The PDK used here is IHP SG13G2 with a modified .lib file: the timing, capacitance and power values were changed, while the .lef, .gds and wire RC files are unchanged. All results below are for the modified .lib, and differ from what the original PDK gives.

$ cat src/rtl/xor_fold_arbiter.sv
`default_nettype none
// ---------------------------------------------------------------------------
// xor_fold_arbiter : round-robin share of one XOR-fold checksum datapath.
// Optional idle timeout with res_err output: define XOR_TIMEOUT_EN.
// Revision: 1.0
// ---------------------------------------------------------------------------
module xor_fold_arbiter #(
  parameter int NREQ    = 4,
  parameter int WIDTH   = 8,
  parameter int IDW     = 2,
  parameter int TIMEOUT = 15
) (
  input  logic                   clk,
  input  logic                   rst_n,
  input  logic [NREQ-1:0]        req_valid,
  input  logic [NREQ*WIDTH-1:0]  req_data,
  input  logic [NREQ-1:0]        req_last,
  output logic [NREQ-1:0]        req_ready,
  output logic                   res_valid,
  output logic [WIDTH-1:0]       res_data,
  output logic [IDW-1:0]         res_id,
  input  logic                   res_ready,
`ifdef XOR_TIMEOUT_EN
  output logic                   res_err,
`endif
  output logic                   busy
);

  typedef enum logic [1:0] {
    IDLE = 2'd0,
    FOLD = 2'd1,
    DONE = 2'd2
  } state_e;

  state_e           state_q, state_d;
  logic [WIDTH-1:0] acc_q, acc_d;
  logic [IDW-1:0]   grant_q, grant_d;
  logic [IDW-1:0]   rr_q, rr_d;
  logic [IDW-1:0]   pick_w;
  logic             found_w;
  logic [IDW-1:0]   rr_next_w;
  logic [WIDTH-1:0] word_w [NREQ];

  if (IDW != $clog2(NREQ) || TIMEOUT < 1) begin : g_bad_params
    $error("xor_fold_arbiter: IDW must equal clog2(NREQ) and TIMEOUT must be >= 1");
  end

  for (genvar g = 0; g < NREQ; g++) begin : g_unpack
    assign word_w[g] = req_data[g*WIDTH +: WIDTH];
  end

`ifdef XOR_TIMEOUT_EN
  localparam int CW = $clog2(TIMEOUT + 1);
  logic [CW-1:0] idle_q, idle_d;
  logic          err_q, err_d;
  assign res_err = err_q;
`endif

  // First requesting index at or above rr_q, wrapping past NREQ-1.
  always_comb begin
    pick_w  = rr_q;
    found_w = 1'b0;
    for (int k = 0; k < NREQ; k++) begin
      if (!found_w && req_valid[(int'(rr_q) + k) % NREQ]) begin
        found_w = 1'b1;
        pick_w  = IDW'((int'(rr_q) + k) % NREQ);
      end
    end
  end

  assign rr_next_w = (grant_q == IDW'(NREQ - 1)) ? '0 : grant_q + 1'b1;

  always_comb begin
    state_d = state_q;
    acc_d   = acc_q;
    grant_d = grant_q;
    rr_d    = rr_q;
`ifdef XOR_TIMEOUT_EN
    idle_d  = idle_q;
    err_d   = err_q;
`endif
    unique case (state_q)
      IDLE: begin
        if (found_w) begin
          grant_d = pick_w;
          acc_d   = '0;
          state_d = FOLD;
`ifdef XOR_TIMEOUT_EN
          idle_d  = '0;
`endif
        end
      end
      FOLD: begin
        if (req_valid[grant_q]) begin
          acc_d = acc_q ^ word_w[grant_q];
`ifdef XOR_TIMEOUT_EN
          idle_d = '0;
`endif
          if (req_last[grant_q]) state_d = DONE;
        end
`ifdef XOR_TIMEOUT_EN
        else if (idle_q == CW'(TIMEOUT - 1)) begin
          // Give up on a stalled burst and report what was folded so far.
          err_d   = 1'b1;
          state_d = DONE;
        end else begin
          idle_d = idle_q + 1'b1;
        end
`endif
      end
      DONE: begin
        if (res_ready) begin
          rr_d    = rr_next_w;
          state_d = IDLE;
`ifdef XOR_TIMEOUT_EN
          err_d   = 1'b0;
`endif
        end
      end
      default: state_d = IDLE;
    endcase
  end

  always_ff @(posedge clk or negedge rst_n) begin
    if (!rst_n) begin
      state_q <= IDLE;
      acc_q   <= '0;
      grant_q <= '0;
      rr_q    <= '0;
`ifdef XOR_TIMEOUT_EN
      idle_q  <= '0;
      err_q   <= 1'b0;
`endif
    end else begin
      state_q <= state_d;
      acc_q   <= acc_d;
      grant_q <= grant_d;
      rr_q    <= rr_d;
`ifdef XOR_TIMEOUT_EN
      idle_q  <= idle_d;
      err_q   <= err_d;
`endif
    end
  end

  always_comb begin
    req_ready = '0;
    if (state_q == FOLD) req_ready[grant_q] = 1'b1;
  end

  assign res_valid = (state_q == DONE);
  assign res_data  = (state_q == DONE) ? acc_q : '0;
  assign res_id    = (state_q == DONE) ? grant_q : '0;
  assign busy      = (state_q != IDLE);

endmodule
`default_nettype wire

$ cat config.mk
export PLATFORM = ihp-sg13g2
export DESIGN_NAME = xor_fold_arbiter
export DESIGN_NICKNAME = d
export VERILOG_FILES = /design/src/rtl/xor_fold_arbiter.sv
export SDC_FILE = /design/constraint.sdc
export NUM_CORES = 1
export LEC_CHECK = 0
export ABC_AREA = 1
export BUFFER_PORTS_ARGS = -buffer_cell sg13g2_buf_2
export CORE_ASPECT_RATIO = 1.2
export CORE_UTILIZATION = 46
export CTS_CLUSTER_DIAMETER = 50
export DETAILED_ROUTE_END_ITERATION = 10
export GPL_TIMING_DRIVEN = 0
export LIB_FILES = /design/modified/sg13g2_stdcell_typ_1p20V_25C.lib
export PLACE_DENSITY = 0.86
export SLEW_MARGIN = 5
export SYNTH_ARGS = -nofsm -noshare
export SYNTH_HDL_FRONTEND = slang
export SYNTH_SLANG_ARGS = --single-unit
$ cat constraint.sdc
create_clock -name clk -period 1.5 [get_ports clk]
set_input_delay 0.45 -clock clk [delete_from_list [all_inputs] [get_ports clk]]
set_output_delay 0.45 -clock clk [all_outputs]
set_load 0.1 [all_outputs]
$ cat ihp-sg13g2_excerpts/config.mk
# Some lines of ihp-sg13g2/config.mk
# A value set with ?= is a default, which the design's own settings replace.
export DONT_USE_CELLS += \
sg13g2_lgcp_1 \
sg13g2_sighold \
sg13g2_slgcp_1 \
sg13g2_dfrbp_2
export IO_PLACER_V ?= Metal2
export IO_PLACER_H ?= Metal3
export CORE_MARGIN ?= 17.5
export PLACE_DENSITY ?= 0.65
export MIN_ROUTING_LAYER    ?= Metal2
export MAX_ROUTING_LAYER    ?= Metal5
$ cat ihp-sg13g2_excerpts/tech.lef
# Some lines of ihp-sg13g2/lef/sg13g2_tech.lef
LAYER Metal1
  TYPE ROUTING ;
  DIRECTION HORIZONTAL ;
  PITCH 0.42 ;
  WIDTH 0.16 ;
END Metal1
LAYER Metal2
  TYPE ROUTING ;
  DIRECTION VERTICAL ;
  PITCH 0.48 ;
  WIDTH 0.20 ;
END Metal2
LAYER Metal3
  TYPE ROUTING ;
  DIRECTION HORIZONTAL ;
  PITCH 0.42 ;
  WIDTH 0.20 ;
END Metal3
LAYER Metal4
  TYPE ROUTING ;
  DIRECTION VERTICAL ;
  PITCH 0.48 ;
  WIDTH 0.20 ;
END Metal4
LAYER Metal5
  TYPE ROUTING ;
  DIRECTION HORIZONTAL ;
  PITCH 0.42 ;
  WIDTH 0.20 ;
END Metal5
# Some lines of ihp-sg13g2/lef/sg13g2_stdcell.lef
SITE CoreSite
  CLASS CORE ;
  SIZE 0.48 BY 3.78 ;
END CoreSite
$ cat ihp-sg13g2_excerpts/setRC.tcl
# Some lines of ihp-sg13g2/setRC.tcl
# kohm/um and pF/um, for estimates until the routed wires are extracted.
set_layer_rc -layer Metal2 -resistance 2.53519E-03 -capacitance 1.69121E-04
set_layer_rc -layer Metal3 -resistance 1.54329E-03 -capacitance 1.82832E-04
set_layer_rc -layer Metal4 -resistance 6.31424E-04 -capacitance 1.66454E-04
set_layer_rc -layer Metal5 -resistance 6.84051E-04 -capacitance 8.57431E-05
set_wire_rc -signal -resistance 2.07259E-03 -capacitance 1.73072E-04
set_wire_rc -clock -resistance 2.48603E-03 -capacitance 1.44812E-04
$ cat ihp-sg13g2_excerpts/modified/cells.lib
/* modified .lib: these are not the original PDK's values */
/* An excerpt, not the whole library; the values are the modified ones that the flow read. Cells:
   for some kinds of gate, the type with the most total area after synthesis of run 1. It also
   covers part of the worst setup path after layout of run 1. Some of that path's arcs have their
   delay table, with only the index points near the path's slews and loads. The other tables are
   samples, cut to their first index points. Everything else is left out. */
/* /design/modified/sg13g2_stdcell_typ_1p20V_25C.lib (modified) */
library (sg13g2_stdcell_typ_1p20V_25C) {
  delay_model : table_lookup;
  capacitive_load_unit (1,pf);
  leakage_power_unit : "1pW";
  time_unit : "1ns";
  voltage_unit : "1V";
  input_threshold_pct_fall : 50;
  input_threshold_pct_rise : 50;
  nom_voltage : 1.2;
  output_threshold_pct_fall : 50;
  output_threshold_pct_rise : 50;
  slew_lower_threshold_pct_fall : 20;
  slew_lower_threshold_pct_rise : 20;
  slew_upper_threshold_pct_fall : 80;
  slew_upper_threshold_pct_rise : 80;
  power_lut_template (POWER_7x7ds1) {
    variable_1 : input_transition_time;
    variable_2 : total_output_net_capacitance;
  }
  lu_table_template (TIMING_DELAY_7x7ds1) {
    variable_1 : input_net_transition;
    variable_2 : total_output_net_capacitance;
  }
  power_lut_template (passive_POWER_7x1ds1) {
    variable_1 : input_transition_time;
  }
  cell (sg13g2_a21oi_1) {
    area : 9.072;
    cell_leakage_power : 144.241;
    pin (Y) {
      direction : "output";
      function : "!((A1*A2)+B1)";
      timing () {
        related_pin : "A1";
        timing_sense : negative_unate;
        timing_type : combinational;
        cell_rise (TIMING_DELAY_7x7ds1) {
          index_1 ("0.0186, 0.0966");
          index_2 ("0.001, 0.0234");
          values ( \
            "0.0483175, 0.184064", \
            "0.0748272, 0.217497" \
          );
        }
      }
    }
    pin (A1) {
      direction : "input";
      capacitance : 0.00340573;
      rise_capacitance : 0.00337409;
      fall_capacitance : 0.00343737;
    }
    pin (A2) {
      direction : "input";
      capacitance : 0.00344592;
      rise_capacitance : 0.00349828;
      fall_capacitance : 0.00339357;
    }
    pin (B1) {
      direction : "input";
      capacitance : 0.00325247;
      rise_capacitance : 0.00333214;
      fall_capacitance : 0.0031728;
    }
  }
  cell (sg13g2_buf_8) {
    area : 23.5872;
    cell_leakage_power : 574.933;
    pin (X) {
      direction : "output";
      function : "A";
      timing () {
        related_pin : "A";
        timing_sense : positive_unate;
        timing_type : combinational;
        cell_rise (TIMING_DELAY_7x7ds1) {
          index_1 ("0.0186, 0.0966");
          index_2 ("0.001, 0.1872");
          values ( \
            "0.10336, 0.238115", \
            "0.173305, 0.310236" \
          );
        }
      }
    }
    pin (A) {
      direction : "input";
      capacitance : 0.0117351;
      rise_capacitance : 0.0119311;
      fall_capacitance : 0.0115391;
    }
  }
  cell (sg13g2_dfrbpq_1) {
    area : 48.9888;
    cell_leakage_power : 352.256;
    pin (Q) {
      direction : "output";
      function : "IQ";
    }
    pin (CLK) {
      direction : "input";
      capacitance : 0.0025758;
      rise_capacitance : 0.0027615;
      fall_capacitance : 0.00235916;
      internal_power () {
        rise_power (passive_POWER_7x1ds1) {
          index_1 ("0.0186, 0.0966, 0.174");
          values ( \
            "0.0127038, 0.0122596, 0.0122899" \
          );
        }
      }
    }
    pin (D) {
      direction : "input";
      capacitance : 0.00132025;
      rise_capacitance : 0.00131086;
      fall_capacitance : 0.00132964;
    }
    pin (RESET_B) {
      direction : "input";
      capacitance : 0.00473059;
      rise_capacitance : 0.00473983;
      fall_capacitance : 0.00472289;
    }
    ff (IQ,IQN) {
      clear : "RESET_B'";
      clocked_on : "CLK";
      next_state : "D";
    }
  }
  cell (sg13g2_dfrbpq_2) {
    area : 50.8032;
    pin (Q) {
      direction : "output";
      function : "IQ";
      timing () {
        related_pin : "CLK";
        timing_sense : non_unate;
        timing_type : rising_edge;
        cell_rise (TIMING_DELAY_7x7ds1) {
          index_1 ("0.0186, 0.0966, 0.174");
          index_2 ("0.001, 0.0468");
          values ( \
            "0.164129, 0.23446", \
            "0.200927, 0.271249", \
            "0.226101, 0.296407" \
          );
        }
      }
    }
    pin (CLK) {
      direction : "input";
      capacitance : 0.00258453;
      rise_capacitance : 0.00277054;
      fall_capacitance : 0.00236751;
    }
    pin (D) {
      direction : "input";
      capacitance : 0.00132365;
      rise_capacitance : 0.0013144;
      fall_capacitance : 0.00133291;
    }
    pin (RESET_B) {
      direction : "input";
      capacitance : 0.00477157;
      rise_capacitance : 0.0047812;
      fall_capacitance : 0.00476354;
    }
    ff (IQ,IQN) {
      clear : "RESET_B'";
      clocked_on : "CLK";
      next_state : "D";
    }
  }
  cell (sg13g2_inv_1) {
    area : 5.4432;
    cell_leakage_power : 37.8019;
    pin (Y) {
      direction : "output";
      function : "!(A)";
    }
    pin (A) {
      direction : "input";
      capacitance : 0.0029248;
      rise_capacitance : 0.00297758;
      fall_capacitance : 0.00287202;
    }
  }
  cell (sg13g2_inv_4) {
    area : 10.8864;
    pin (Y) {
      direction : "output";
      function : "!(A)";
      timing () {
        related_pin : "A";
        timing_sense : negative_unate;
        timing_type : combinational;
        cell_fall (TIMING_DELAY_7x7ds1) {
          index_1 ("0.0186, 0.0966, 0.174, 0.3294");
          index_2 ("0.001, 0.0936");
          values ( \
            "0.0276498, 0.122594", \
            "0.0543665, 0.200051", \
            "0.0678876, 0.257766", \
            "0.0847532, 0.344173" \
          );
        }
      }
    }
    pin (A) {
      direction : "input";
      capacitance : 0.0114455;
      rise_capacitance : 0.0116507;
      fall_capacitance : 0.0112402;
    }
  }
  cell (sg13g2_nand2_1) {
    area : 7.2576;
    cell_leakage_power : 56.0595;
    pin (Y) {
      direction : "output";
      function : "!(A*B)";
      timing () {
        related_pin : "A";
        timing_sense : negative_unate;
        timing_type : combinational;
        cell_rise (TIMING_DELAY_7x7ds1) {
          index_1 ("0.0186, 0.0966");
          index_2 ("0.001, 0.0234, 0.039");
          values ( \
            "0.0274888, 0.105101, 0.157416", \
            "0.0528838, 0.156711, 0.210892" \
          );
        }
      }
      internal_power () {
        related_pin : "B";
        rise_power (POWER_7x7ds1) {
          index_1 ("0.0186, 0.0966, 0.174");
          index_2 ("0.001, 0.0234, 0.039");
          values ( \
            "0.00203324, 0.00218702, 0.0021613", \
            "0.00187423, 0.00204513, 0.00205055", \
            "0.00199549, 0.00198085, 0.00201953" \
          );
        }
      }
    }
    pin (A) {
      direction : "input";
      capacitance : 0.00282821;
      rise_capacitance : 0.00286909;
      fall_capacitance : 0.00278734;
    }
    pin (B) {
      direction : "input";
      capacitance : 0.00291856;
      rise_capacitance : 0.00303411;
      fall_capacitance : 0.002803;
    }
  }
  cell (sg13g2_nor2_1) {
    area : 7.2576;
    cell_leakage_power : 61.3634;
    pin (Y) {
      direction : "output";
      function : "!(A+B)";
      internal_power () {
        related_pin : "B";
        rise_power (POWER_7x7ds1) {
          index_1 ("0.0186, 0.0966");
          index_2 ("0.001, 0.0234, 0.039");
          values ( \
            "0.00307025, 0.00364451, 0.00364796", \
            "0.0029556, 0.00329636, 0.00334518" \
          );
        }
      }
    }
    pin (A) {
      direction : "input";
      capacitance : 0.00352719;
      rise_capacitance : 0.00349413;
      fall_capacitance : 0.00356025;
    }
    pin (B) {
      direction : "input";
      capacitance : 0.00338611;
      rise_capacitance : 0.00347161;
      fall_capacitance : 0.00330059;
    }
  }
  cell (sg13g2_nor2_2) {
    area : 10.8864;
    pin (Y) {
      direction : "output";
      function : "!(A+B)";
      timing () {
        related_pin : "B";
        timing_sense : negative_unate;
        timing_type : combinational;
        cell_rise (TIMING_DELAY_7x7ds1) {
          index_1 ("0.0186, 0.0966, 0.174");
          index_2 ("0.001, 0.0234");
          values ( \
            "0.0323033, 0.10329", \
            "0.0536483, 0.138572", \
            "0.0646318, 0.168078" \
          );
        }
      }
    }
    pin (A) {
      direction : "input";
      capacitance : 0.00673185;
      rise_capacitance : 0.00667882;
      fall_capacitance : 0.00678489;
    }
    pin (B) {
      direction : "input";
      capacitance : 0.00650101;
      rise_capacitance : 0.0066713;
      fall_capacitance : 0.00633071;
    }
  }
  cell (sg13g2_o21ai_1) {
    area : 9.072;
    cell_leakage_power : 84.8488;
    pin (Y) {
      direction : "output";
      function : "!((A1+A2)*B1)";
      timing () {
        related_pin : "A1";
        timing_sense : negative_unate;
        timing_type : combinational;
        cell_rise (TIMING_DELAY_7x7ds1) {
          index_1 ("0.0186, 0.0966, 0.174");
          index_2 ("0.001, 0.0234");
          values ( \
            "0.104941, 0.351094", \
            "0.149697, 0.40197", \
            "0.178798, 0.445511" \
          );
        }
      }
    }
    pin (A1) {
      direction : "input";
      capacitance : 0.00300068;
      rise_capacitance : 0.00308312;
      fall_capacitance : 0.00291824;
    }
    pin (A2) {
      direction : "input";
      capacitance : 0.00297313;
      rise_capacitance : 0.00313951;
      fall_capacitance : 0.00280676;
    }
    pin (B1) {
      direction : "input";
      capacitance : 0.00285657;
      rise_capacitance : 0.00293666;
      fall_capacitance : 0.00277648;
    }
  }
}
Results with the modified .lib:
* After elaboration in Yosys (flattened, before gate mapping)
Index checks and enable logic that the tools add are counted.
** Word-level totals
- Logic and storage cells :: 83
- Register bits after elaboration :: 14
- Bits of input ports :: 43
** Cells by class
- Order comparisons :: 7
- Add/subtract/negate cells :: 4
- Multiplexer cells :: 39
- Bitwise logic cells :: 5
- Reductions and logical operators :: 17
- Equality and inequality tests :: 7
** Operators with widths (count)
- $mux 8 :: 5
- $mux 2 :: 9
- $bmux 8 s2 :: 1
- $pmux 8 s2 :: 1
- $mux 1 :: 14
- $bmux 1 s2 :: 6
- $lt 3x4->1 const B :: 3
- $xor 8x8->8 :: 1
- $lt 2x3->1 const B :: 2
- $ne 2x2->1 const B :: 3
- $pmux 2 s3 :: 1
- $reduce_or 2->1 :: 3
- $add 2x1->2 const B :: 2
- $add 2x2->2 const B :: 2
- $eq 2x2->1 const B :: 2
- $logic_and 1x1->1 :: 4
- $mux 4 :: 1
- $reduce_and 2->1 :: 2
- $reduce_and 4->1 :: 1
- $reduce_bool 2->1 :: 2
- $and 1x1->1 const A :: 3
- $ge 3x3->1 const B :: 1
- $logic_not 1->1 :: 3
- $not 2->3 :: 1
- 6 further kinds :: 6

* Depth between registers and ports, before layout
Gate-level depths: netlist of run 1.
- Word-level depth :: 16
- Depth in mapped cells :: 13

* Worst setup path after synthesis of run 1
Ideal clock, no wire load.
- Path kind :: flip-flop to output port
- Start point :: register state_q[1]
- End point :: output res_data[3]
- Data required time :: 1050 ps
- Path slack :: -1217 ps
- Arrival time :: 2267 ps
- Stages on the path, launching flop included :: 6
- Buffers on the path :: 1
- Cells stage by stage :: dfrbpq_1 inv_1 nor2_1 inv_1 buf_1 nor2b_1
** Between the ends
- Cells in the longest elaborated chain, start to end :: 2
** Ends and longest elaborated chain
- start: declaration :: RTL line 35 : state_e state_q, state_d;
- start signal: assignment :: RTL line 135 : state_q <= state_d;
- $eq 2x2->1
- via res_valid :: RTL line 19 : output logic res_valid,
- $mux 8 :: RTL line 152 : assign res_data = (state_q == DONE) ? acc_q : '0;
- end: declaration :: RTL line 20 : output logic [WIDTH-1:0] res_data,
The timed path passes the listed nets, and every way through them passes these cells.

* Worst setup path in the final report of run 1
- Start point :: register state_q[1]
- End point :: output res_data[1]
** Between the ends
- Cells in the longest elaborated chain, start to end :: 2
** Ends and longest elaborated chain (RTL line)
- $eq 2x2->1 :: 152
- $mux 8 :: 152
No other way between the ends.

* Use of the excerpt's cells after synthesis of run 1
** Cells by type
- dfrbpq_1 :: count 14, area 685.8 um^2
- nor2_1 :: count 42, area 304.8 um^2
- nand2_1 :: count 36, area 261.3 um^2
- a21oi_1 :: count 12, area 108.9 um^2
- inv_1 :: count 20, area 108.9 um^2
- nor2_2 :: count 10, area 108.9 um^2
- o21ai_1 :: count 3, area 27.2 um^2
- buf_8 :: count 1, area 23.6 um^2
- other types (11) :: count 81, area 770.8 um^2
- all cells :: count 219, area 2400.1 um^2

* Slew, load and delay along the final worst setup path of run 1
Loads are pin plus wire capacitance. Wire resistance can move a delay away from a plain table lookup.
** Start of the path
- Path kind :: flip-flop to output port
- Launch clock arrival :: 0.3536 ns
** Arc by arc
- dfrbpq_2 :: timing arc CLK to Q, edges rise to rise, wire delay to the input 0.0000 ns, slew at the input 0.0900 ns, fanout 4, load 0.0334 pF, cell delay 0.2474 ns, arrival at the output 0.6010 ns
- inv_4 :: timing arc A to Y, edges rise to fall, wire delay to the input 0.0004 ns, slew at the input 0.0769 ns, fanout 1, load 0.0091 pF, cell delay 0.0591 ns, arrival at the output 0.6605 ns
- nor2_2 :: timing arc A to Y, edges fall to rise, wire delay to the input 0.0001 ns, slew at the input 0.0384 ns, fanout 2, load 0.0201 pF, cell delay 0.1079 ns, arrival at the output 0.7685 ns
- inv_4 :: timing arc A to Y, edges rise to fall, wire delay to the input 0.0002 ns, slew at the input 0.1046 ns, fanout 2, load 0.0271 pF, cell delay 0.0980 ns, arrival at the output 0.8667 ns
- buf_16 :: timing arc A to X, edges fall to fall, wire delay to the input 0.0002 ns, slew at the input 0.0681 ns, fanout 3, load 0.0443 pF, cell delay 0.1744 ns, arrival at the output 1.0413 ns
- buf_16 :: timing arc A to X, edges fall to fall, wire delay to the input 0.0011 ns, slew at the input 0.0471 ns, fanout 8, load 0.0799 pF, cell delay 0.1671 ns, arrival at the output 1.2095 ns
- nor2_2 :: timing arc B to Y, edges fall to rise, wire delay to the input 0.0024 ns, slew at the input 0.0568 ns, fanout 1, load 0.0157 pF, cell delay 0.0936 ns, arrival at the output 1.3056 ns
- buf_8 :: timing arc A to X, edges rise to rise, wire delay to the input 0.0003 ns, slew at the input 0.0886 ns, fanout 1, load 0.1026 pF, cell delay 0.2398 ns, arrival at the output 1.5457 ns
** At the end point
- Arrival time :: 1.5471 ns
- Data required time :: 1.0500 ns
- Path slack :: -0.4971 ns

Results with the modified .lib:
==> results of run 1 <==
-- synth_stat cells (all sizes together) --
| cell type | count | share of area |
|---|---|---|
| a21o | 4 | 0.021 |
| nand3 | 14 | 0.053 |
| dfrbpq | 14 | 0.29 |
| nor3 | 14 | 0.053 |
| a221oi | 1 | 0.0060 |
| nand2b | 4 | 0.015 |
| nand2 | 38 | 0.12 |
| a21oi | 12 | 0.045 |
| a22oi | 9 | 0.041 |
| nor2 | 52 | 0.17 |
| inv | 23 | 0.054 |
| nor2b | 27 | 0.10 |
| buf | 4 | 0.022 |
| o21ai | 3 | 0.011 |
-- cell usage in the layout (no fill, tap or decap), types with 11 or more instances in the layout --
master	netlist	layout
buf_2	0	44
nor2_2	10	41
buf_1	2	29
nor2b_1	27	25
buf_8	1	22
nand2_1	36	19
nand2_2	2	19
nor3_1	14	14
nand3_1	14	14
inv_1	20	11
nor2_1	42	11
a21oi_1	12	11
-- kinds of logic (layout without fill, tap and decap cells) --
group / Yosys count / after routing / share of synthesized area
simple gates: 149 / 149 / 0.513
compound gates: 29 / 29 / 0.125
buf+inv: 27 / 125 / 0.0764
flops: 14 / 14 / 0.286
-- flip-flops by register name, summed over array words and instances (netlist names) --
name	count
state_q	2
rr_q	2
acc_q	8
grant_q	2
-- path summary, 6_finish.rpt --
check / from / end / slack, ns / cells past startpoint
max in group asynchronous: rst_n / grant_q[0]$_DFFE_PN0P_ / 0.63 / 2
min in group asynchronous: rst_n / grant_q[1]$_DFFE_PN0P_ / 0.77 / 2
max: state_q[1]$_DFFE_PN0P_ / res_data[1] / -0.50 / 7
min reg2reg: acc_q[6]$_DFFE_PN0P_ / acc_q[6]$_DFFE_PN0P_ / 0.34 / 2
min: acc_q[6]$_DFFE_PN0P_ / acc_q[6]$_DFFE_PN0P_ / 0.34 / 2
max reg2reg: rr_q[0]$_DFFE_PN0P_ / acc_q[7]$_DFFE_PN0P_ / -0.46 / 13
-- timing repair --
item	4_1_cts	5_1_grt
gates resized for setup	66	27
setup endpoints to repair	28	28
setup buffers	21	16
pin swaps	16	21
-- layout make-up --
class / instances / share of cell area
Sequential cell: 14 / 0.178
Inverter: 23 / 0.0423
Timing Repair Buffer: 96 / 0.304
Multi-Input combinational cell: 178 / 0.441
Clock buffer: 3 / 0.0111
Buffer: 3 / 0.0237
-- power by group through the flow --
stage	Sequential, mW	Clock (mW)	Combinational (mW)
floorplan	0.912	0	1.63
global placement	0.929	0	1.94
detailed placement	0.932	0	2.03
CTS	0.926	0.158	2.51
global route	0.965	0.170	2.87
finish	0.954	0.155	2.69
-- stage by stage --
| stage | cell area [µm²] | power, mW | std cells | TNS [ns] | hold WS, ns |
|---|---|---|---|---|---|
| finish | 3910 | 3.80 | 317 | -9.80 | 0.338 |
| global route | 3910 | 4.01 | 317 | -12.23 | 0.338 |
| CTS | 3780 | 3.59 | 307 | -10.15 | 0.326 |
| detailed placement | 3190 | 2.96 | 287 | -17.60 | 0.303 |
| global placement | 3120 | 2.87 | 277 | -5.76 | 0.305 |
| floorplan | 2590 | 2.55 | 219 | -4.58 | 0.285 |
-- worst reg2reg max path, stage delays in order (launching register included) --
cell and delay, ns:
dfrbpq_2 0.23, buf_8 0.16, buf_16 0.16, nor2_2 0.09
nor2_2 0.09, nor2_2 0.07, nor2_2 0.06, nor2_2 0.06
nand3_1 0.17, nand2b_2 0.23, buf_8 0.20, nand2_2 0.15
nand2_2 0.12, nand2_2 0.05
-- routing by layer --
| layer | global-route usage | vias up | part of all wire |
|---|---|---|---|
| Metal3 | 0.115 | 104 | 0.37 |
| Metal5 | 0 | - | 0 |
| Metal4 | 0.000446 | 0 | 0.080 |
| Metal1 | - | 912 | - |
| Metal2 | 0.267 | 819 | 0.55 |
==> flow_metrics.py, run 1 <==
metrics = {
    "timing": {
        "finalWorstSetupSlack_ns": -0.497,
        "slew_headroom": 0.825,
        "finalHoldViolations": 0,
        "fmax_ghz": 0.501,
        "rsz0062_at_grt": "true",
        "finalSetupViolations": 25,
        "worst_pin_slew_ns": 0.439,
        "drv_fanout": 0,
        "period_needed_ns": 2.00,
        "skew_ns": 0.00499,
        "slew_violations": 0,
        "period_share": 1.33,
    },
    "layout": {
        "fill_cells": 185,
        "fin_util": 0.792,
        "regArea_um2": 695,
        "multiInputGateArea_mm2": 0.00172,
        "diodes": 0,
        "drive_above_1_share": 0.486,
        "nNetsFinal": 362,
        "syn_to_final_growth_pct": 62.7,
    },
    "detailed_routing": {
        "routedWlPerCell_um": 24.0,
        "drt_first_pass_iters": 4,
        "metal3WireLength_mm": 2.80,
        "wirelength_mm": 7.61,
        "num_vias": 1835,
        "dr.first_iter.drc_count": 238,
        "vias_per_cell": 5.79,
        "wl_metal2_mm": 4.20,
        "route.antenna.remaining_nets": 0,
        "metal4WireLength_um": 608,
        "route.detailed.drc": 0,
    },
    "synth": {
        "syn_inst": 219,
        "ys_seq_area_frac": 0.286,
        "ys_warn_count": 1,
        "syn-num-nets": 262,
        "syn_area_per_cell_um2": 11.0,
        "synthesis.area_mm2": 0.00240,
        "synth-seq-cells": 14,
        "synthDistinctLibCells": 19,
    },
    "global_route": {
        "grt_pass1_vias": 1713,
        "track_usage": 0.0890,
        "grt-ovfl-total": 0,
        "grt_pass1_wl_mm": 11.4,
        "grt_max_degree": 9,
        "grt_antenna_before_repair": 0,
    },
    "worst_setup_path": {
        "path_class": "flop to output pin",
        "slowest_stage": "dfrbpq_2",
        "path_max_fanout": 8,
        "max_stage_delay_ns": 0.25,
        "critPathBufInv": 5,
        "cp.arrival_ns": 1.55,
        "startpoint_type": "flop",
        "critical_path.top_delay_family": "buffers and inverters",
        "crit_required_ns": 1.05,
        "cp-end-kind": "output pin",
        "crit_chain": "inv_4 -> nor2_2 -> inv_4 -> buf_16 -> buf_16 -> nor2_2 -> buf_8",
    },
    "clocking": {
        "cts_buffers": 3,
        "insertion_delay_ns": 0.36,
        "cts_sinks": 14,
        "cts_tree": "built",
        "root_buffer": "buf_4",
        "cts.clk_slew.worst_paths_ns": 0.10,
        "cts_buffer_depth": 2,
        "cts_hold_buf": 0,
        "h-tree-depth": 1,
    },
    "floorplanning": {
        "rows": 20,
        "initial_utilization": 0.486,
        "nWellTaps": 0,
        "core_mm2": 0.00494,
        "die_area_mm2": 0.0115,
        "dieHeight_um": 114,
        "pin_count": 59,
        "dieWidth_um": 101,
    },
    "placed_design": {
        "hpwl_mm": 5.23,
        "routabilityCongestion": 0.568,
        "io_buffer_count": 58,
        "place_ws_ns": -1.12,
    },
    "power_and_ir_drop": {
        "vdd_drop_max_uv": 12000,
        "static-leakage-power_nw": 108,
        "power_density_mw_per_mm2": 974,
        "swShare": 0.439,
        "clockPowerShare": 0.041,
        "p_switching_mw": 1.67,
        "p_comb_frac": 0.708,
        "p_seq_frac": 0.251,
        "cellInternalPower_mw": 2.13,
    },
    "worst_hold_path": {
        "hp-class": "flop to flop",
    },
    "status": {
        "violations": "negative setup slack",
        "status": "finished, violations left",
    },
    "flow_run": {
        "cap_violations": 0,
    },
}
Power figures use the tool's default switching activity.
==> run 2: changes to the inputs <==
==> constraint.sdc (replaced) <==
create_clock -name clk -period 1.5 [get_ports clk]
set_input_delay 0.45 -clock clk [delete_from_list [all_inputs] [get_ports clk]]
set_output_delay 0.45 -clock clk [all_outputs]
set_load 0.01 [all_outputs]
Results with the modified .lib:
==> flow_metrics.py, run 2 (synthesis results as in run 1) <==
metrics = {
    "layout": {
        "layout_common_cells": "buf_2 (59), nor2_2 (33), buf_1 (28)",
        "fin_cells": 318,
        "largest_reg_flops": 8,
        "layout_commonest_cell": "buf_2",
        "regArea_um2": 695,
        "syn_to_final_growth_pct": 53.1,
        "fin_util": 0.745,
        "top_register": "acc_q",
        "fill_cells": 198,
        "diodes": 0,
        "multiInputGateArea_mm2": 0.00169,
        "nNetsFinal": 363,
        "fin_area_mm2": 0.00368,
        "drive_above_1_share": 0.453,
    },
    "power_and_ir_drop": {
        "vdd_drop_max_uv": 5480,
        "static-leakage-power_nw": 118,
        "power_density_mw_per_mm2": 936,
        "power_mw": 3.44,
    },
    "floorplanning": {
        "dieHeight_um": 114,
        "core_mm2": 0.00494,
        "nWellTaps": 0,
        "dieWidth_um": 101,
        "pin_count": 59,
        "die_area_mm2": 0.0115,
        "initial_utilization": 0.486,
        "rows": 20,
    },
    "clocking": {
        "h-tree-depth": 1,
        "root_buffer": "buf_4",
        "cts_hold_buf": 0,
        "insertion_delay_ns": 0.37,
        "cts_buffer_depth": 2,
        "cts_buffers": 3,
        "cts.clk_slew.worst_paths_ns": 0.10,
        "cts_tree": "built",
        "cts_sinks": 14,
    },
    "worst_setup_path": {
        "path_class": "flop to flop",
        "path_max_fanout": 8,
        "cp-end-kind": "flop",
        "crit_required_ns": 1.76,
        "cp.arrival_ns": 2.23,
        "startpoint_type": "flop",
    },
    "placed_design": {
        "io_buffer_count": 58,
        "place_ws_ns": -0.996,
        "placed_area_mm2": 0.00300,
        "dp.cells": 287,
        "routabilityCongestion": 0.599,
        "hpwl_mm": 5.27,
    },
    "detailed_routing": {
        "num_vias": 2033,
        "route.detailed.drc": 0,
        "wirelength_mm": 8.69,
        "metal3WireLength_mm": 3.57,
        "drt_first_pass_iters": 4,
        "vias_per_cell": 6.39,
        "wl_metal2_mm": 3.99,
        "dr.first_iter.drc_count": 153,
        "routedWlPerCell_um": 27.3,
        "metal4WireLength_mm": 1.11,
        "route.antenna.remaining_nets": 0,
    },
    "global_route": {
        "track_usage": 0.0952,
        "grt_antenna_before_repair": 0,
        "grt_pass1_vias": 1801,
        "grt-ovfl-total": 0,
        "grt_pass1_wl_mm": 12.1,
        "grt_max_degree": 9,
    },
    "timing": {
        "timing.hold.ws_ns": 0.348,
        "fmax_ghz": 0.506,
        "fin_setup_tns_ns": -9.48,
        "slew_violations": 0,
        "finalSetupViolations": 27,
        "slew_headroom": 0.810,
        "rsz0062_at_grt": "true",
        "period_needed_ns": 1.98,
        "period_share": 1.32,
        "finalHoldViolations": 0,
        "drv_fanout": 0,
        "skew_ns": 0.00525,
        "finalWorstSetupSlack_ns": -0.478,
        "worst_pin_slew_ns": 0.477,
    },
    "status": {
        "status": "finished, violations left",
        "violations": "negative setup slack",
    },
    "worst_hold_path": {
        "hp-class": "flop to flop",
    },
    "flow_run": {
        "cap_violations": 0,
    },
}
-- run 2: what timing repair did --
action	in CTS	in global routing
resized for setup	55	43
endpoints found under the setup margin	27	28
pin swaps	6	15
setup buffers	26	14
-- run 2: cell type report --
cell class                 count  area share
sequential                    14       0.189
multi-input combinational    178       0.461
buffer                         3      0.0192
clock buffer                   3      0.0118
inverter                      23      0.0449
timing repair buffer          97       0.274
-- run 2: worst paths after layout --
check	slack (ns)	end	depth (start not counted)	from
setup / recovery	-0.48	acc_q[0]$_DFFE_PN0P_	14	rr_q[0]$_DFFE_PN0P_
hold / removal	0.35	acc_q[5]$_DFFE_PN0P_	2	acc_q[5]$_DFFE_PN0P_
setup reg to reg	-0.48	acc_q[0]$_DFFE_PN0P_	14	rr_q[0]$_DFFE_PN0P_
hold reg to reg	0.35	acc_q[5]$_DFFE_PN0P_	2	acc_q[5]$_DFFE_PN0P_
max in group asynchronous	0.11	rr_q[0]$_DFFE_PN0P_	3	rst_n
min in group asynchronous	0.75	state_q[1]$_DFFE_PN0P_	2	rst_n
-- run 2: report_power, final --
group | total (mW) | switching (mW) | internal, mW
Sequential | 0.950 | 0.125 | 0.825
Combinational | 2.32 | 1.22 | 1.10
Clock | 0.166 | 0.0917 | 0.0746
Total | 3.44 | 1.44 | 2.00
-- run 2: critical path, cell delays in order, from the launching register on --
cell,delay (ns)
dfrbpq_2,0.23
buf_8,0.16
buf_16,0.16
nor2_2,0.06
inv_2,0.06
nand2_2,0.06
nor2_2,0.06
nor2_2,0.05
nor2_2,0.07
nand3_1,0.16
nand2b_2,0.22
buf_8,0.22
nand2_2,0.17
nand2_2,0.13
nand2_2,0.06
-- run 2: routing by layer --
metal | global-route usage | vias up | part of all wire
Metal1 | - | 917 | -
Metal2 | 0.263 | 952 | 0.46
Metal3 | 0.133 | 160 | 0.41
Metal4 | 0.00938 | 4 | 0.13
Metal5 | 0 | - | 0.0030
==> run 3: changes to the inputs <==
- ABC_AREA: 1 -> unset
- CORE_UTILIZATION: 46 -> 45
Results with the modified .lib:
==> flow_metrics.py, run 3 <==
metrics = {
    "status": {
        "status": "finished, violations left",
        "violations": "negative setup slack",
    },
    "detailed_routing": {
        "metal3WireLength_mm": 2.57,
        "num_vias": 1354,
        "route.detailed.drc": 0,
        "drt_first_pass_iters": 4,
        "vias_per_cell": 6.36,
        "route.antenna.remaining_nets": 0,
        "dr.first_iter.drc_count": 150,
        "wirelength_mm": 6.60,
        "wl_metal2_mm": 3.42,
        "metal4WireLength_um": 607,
        "routedWlPerCell_um": 31.0,
    },
    "synth": {
        "syn-num-nets": 172,
        "ys_seq_area_frac": 0.314,
        "syn_area_per_cell_um2": 16.9,
        "synthFlopType": "dfrbpq_1",
        "synth-seq-cells": 14,
        "ys_warn_count": 1,
        "synth_common_cells": "dfrbpq_1 (14), inv_1 (14), nor2_1 (14), mux2_1 (11), nor2b_1 (11)",
        "syn_inst": 129,
        "synth_top_area_frac": 0.314,
        "yosys.area.top_type": "dfrbpq_1",
        "synthesis.area_mm2": 0.00219,
        "synthDistinctLibCells": 27,
        "yosys-top-cells-area": "dfrbpq_1 (31%), mux4_1 (16%), mux2_1 (9.1%)",
    },
    "clocking": {
        "cts_sinks": 14,
        "cts_hold_buf": 0,
        "insertion_delay_ns": 0.36,
        "root_buffer": "buf_4",
        "h-tree-depth": 1,
        "cts.clk_slew.worst_paths_ns": 0.09,
        "cts_buffer_depth": 2,
        "cts_buffers": 3,
        "cts_tree": "built",
    },
    "floorplanning": {
        "nWellTaps": 0,
        "core_mm2": 0.00455,
        "dieHeight_um": 111,
        "initial_utilization": 0.480,
        "pin_count": 59,
        "dieWidth_um": 98.6,
        "rows": 19,
        "die_area_mm2": 0.0110,
    },
    "layout": {
        "syn_to_final_growth_pct": 46.6,
        "layout_common_cells": "buf_2 (63), inv_1 (13), buf_1 (13)",
        "fin_util": 0.704,
        "fin_cells": 213,
        "top_register": "acc_q",
        "diodes": 0,
        "layout_commonest_cell": "buf_2",
        "nNetsFinal": 258,
        "drive_above_1_share": 0.479,
        "largest_reg_flops": 8,
    },
    "global_route": {
        "grt_pass1_vias": 1314,
        "track_usage": 0.0788,
        "grt_max_degree": 9,
        "grt_pass1_wl_mm": 9.36,
        "grt_antenna_before_repair": 0,
        "grt-ovfl-total": 0,
    },
    "placed_design": {
        "hpwl_mm": 4.48,
        "routabilityCongestion": 0.583,
        "dp.cells": 196,
        "io_buffer_count": 58,
    },
    "timing": {
        "fmax_ghz": 0.507,
        "slew_violations": 0,
        "slew_headroom": 0.823,
        "timing.hold.ws_ns": 0.368,
        "period_share": 1.31,
        "rsz0062_at_grt": "true",
        "skew_ns": 0.00996,
        "finalWorstSetupSlack_ns": -0.471,
        "finalHoldViolations": 0,
        "period_needed_ns": 1.97,
        "drv_fanout": 0,
        "finalSetupViolations": 24,
        "worst_pin_slew_ns": 0.444,
    },
    "power_and_ir_drop": {
        "power_density_mw_per_mm2": 926,
        "vdd_drop_max_uv": 8670,
        "static-leakage-power_nw": 126,
    },
    "worst_setup_path": {
        "max_stage_delay_ns": 0.23,
        "cp-end-kind": "output pin",
        "critPathBufInv": 3,
        "path_max_fanout": 8,
        "slowest_stage": "dfrbpq_2",
        "r2r_start": "state_q[1]$_DFFE_PN0P_",
        "crit_chain": "nor2b_2 -> buf_8 -> buf_8 -> and2_1 -> buf_2",
        "reg2reg_depth": 7,
        "rrSetupSlack_ns": -0.12,
        "path_class": "flop to output pin",
        "critical_path.top_delay_family": "buffers and inverters",
        "startpoint_type": "flop",
        "cp.arrival_ns": 1.52,
        "crit_required_ns": 1.05,
        "cpMostUsedCell": "buf_8",
        "rr_endpoint": "acc_q[4]$_DFFE_PN0P_",
    },
    "flow_run": {
        "cap_violations": 0,
    },
    "worst_hold_path": {
        "hold_start": "res_ready",
        "hp-class": "input port to flop",
        "holdPathStages": 3,
        "holdPathEnd": "state_q[1]$_DFFE_PN0P_",
    },
}
[run 3: cell types whose count changed in the layout (fill, tap and decap cells not counted), sizes merged, moves of 10 or more]
cell	change
nand2	-35
mux2	+12
nor3	-10
nor4	+10
buf	-12
nor2	-36
and2	+10
nor2b	-16
nand3	-14
a21oi	-10
[run 3: worst max path at each step]
stage | slack (ns) | depth (start not counted) | endpoint | start
finish | -0.47 | 5 | res_data[0] | state_q[1]$_DFFE_PN0P_
global route | -0.53 | 5 | res_data[0] | state_q[1]$_DFFE_PN0P_
CTS | -0.37 | 5 | res_data[7] | state_q[1]$_DFFE_PN0P_
detailed placement | -0.78 | 7 | grant_q[0]$_DFFE_PN0P_ | req_valid[3]
global placement | -0.15 | 6 | acc_q[6]$_DFFE_PN0P_ | req_valid[1]
floorplan | 0.12 | 5 | acc_q[0]$_DFFE_PN0P_ | req_valid[0]
[run 3: stage by stage]
| stage | total power, mW | instance area (µm²) | setup TNS [ns] | setup WS (ns) |
|---|---|---|---|---|
| 2_1_floorplan | 2.06 | 2190 | 0 | 0.125 |
| 3_3_place_gp | 2.28 | 2710 | -2.08 | -0.149 |
| 3_5_place_dp | 2.38 | 2780 | -12.12 | -0.777 |
| 4_1_cts | 2.81 | 3110 | -4.84 | -0.367 |
| 5_1_grt | 3.10 | 3200 | -7.45 | -0.532 |
| 6_report | 2.97 | 3200 | -5.68 | -0.471 |
[run 3: kinds of logic after synthesis]
| family | synth area share |
|---|---|
| simple gates | 0.256 |
| flops | 0.314 |
| xor+xnor | 0.00664 |
| compound gates | 0.0531 |
| mux | 0.257 |
| buf+inv | 0.113 |
[run 3: final cells by class]
type	instances	area, µm²
clock buffers	3	43.5
plain buffers	5	138
repair buffers	83	867
multi-input cells	94	1370
inverters	14	88.9
fillers	189	1350
flip-flops and latches	14	693
[run 3: worst register-to-register path, stage delays in order, from the launching register on]
cell and delay (ns):
dfrbpq_2 0.22, buf_1 0.16, nand2b_2 0.22, buf_1 0.21, nor3_2 0.20, buf_8 0.29, nor4_2 0.06, mux2_1 0.14
[run 3: per-layer routing]
layer / part of all wire / vias to the layer above / global-route usage
Metal5: 0 / - / 0
Metal4: 0.092 / 0 / 0
Metal3: 0.39 / 95 / 0.108
Metal2: 0.52 / 618 / 0.219
Metal1: - / 641 / -
[run 3: power by group]
group	switching (mW)	total, mW	internal, mW
sequential	0.128	0.987	0.859
clock	0.0777	0.152	0.0743
combinational	0.703	1.83	1.12
total	0.909	2.97	2.06
[run 3: timing repair]
item | 4_1_cts | 5_1_grt
pin swaps | 5 | 13
gates resized for setup | 37 | 14
endpoints found under the setup margin | 28 | 26
setup buffers | 9 | 9
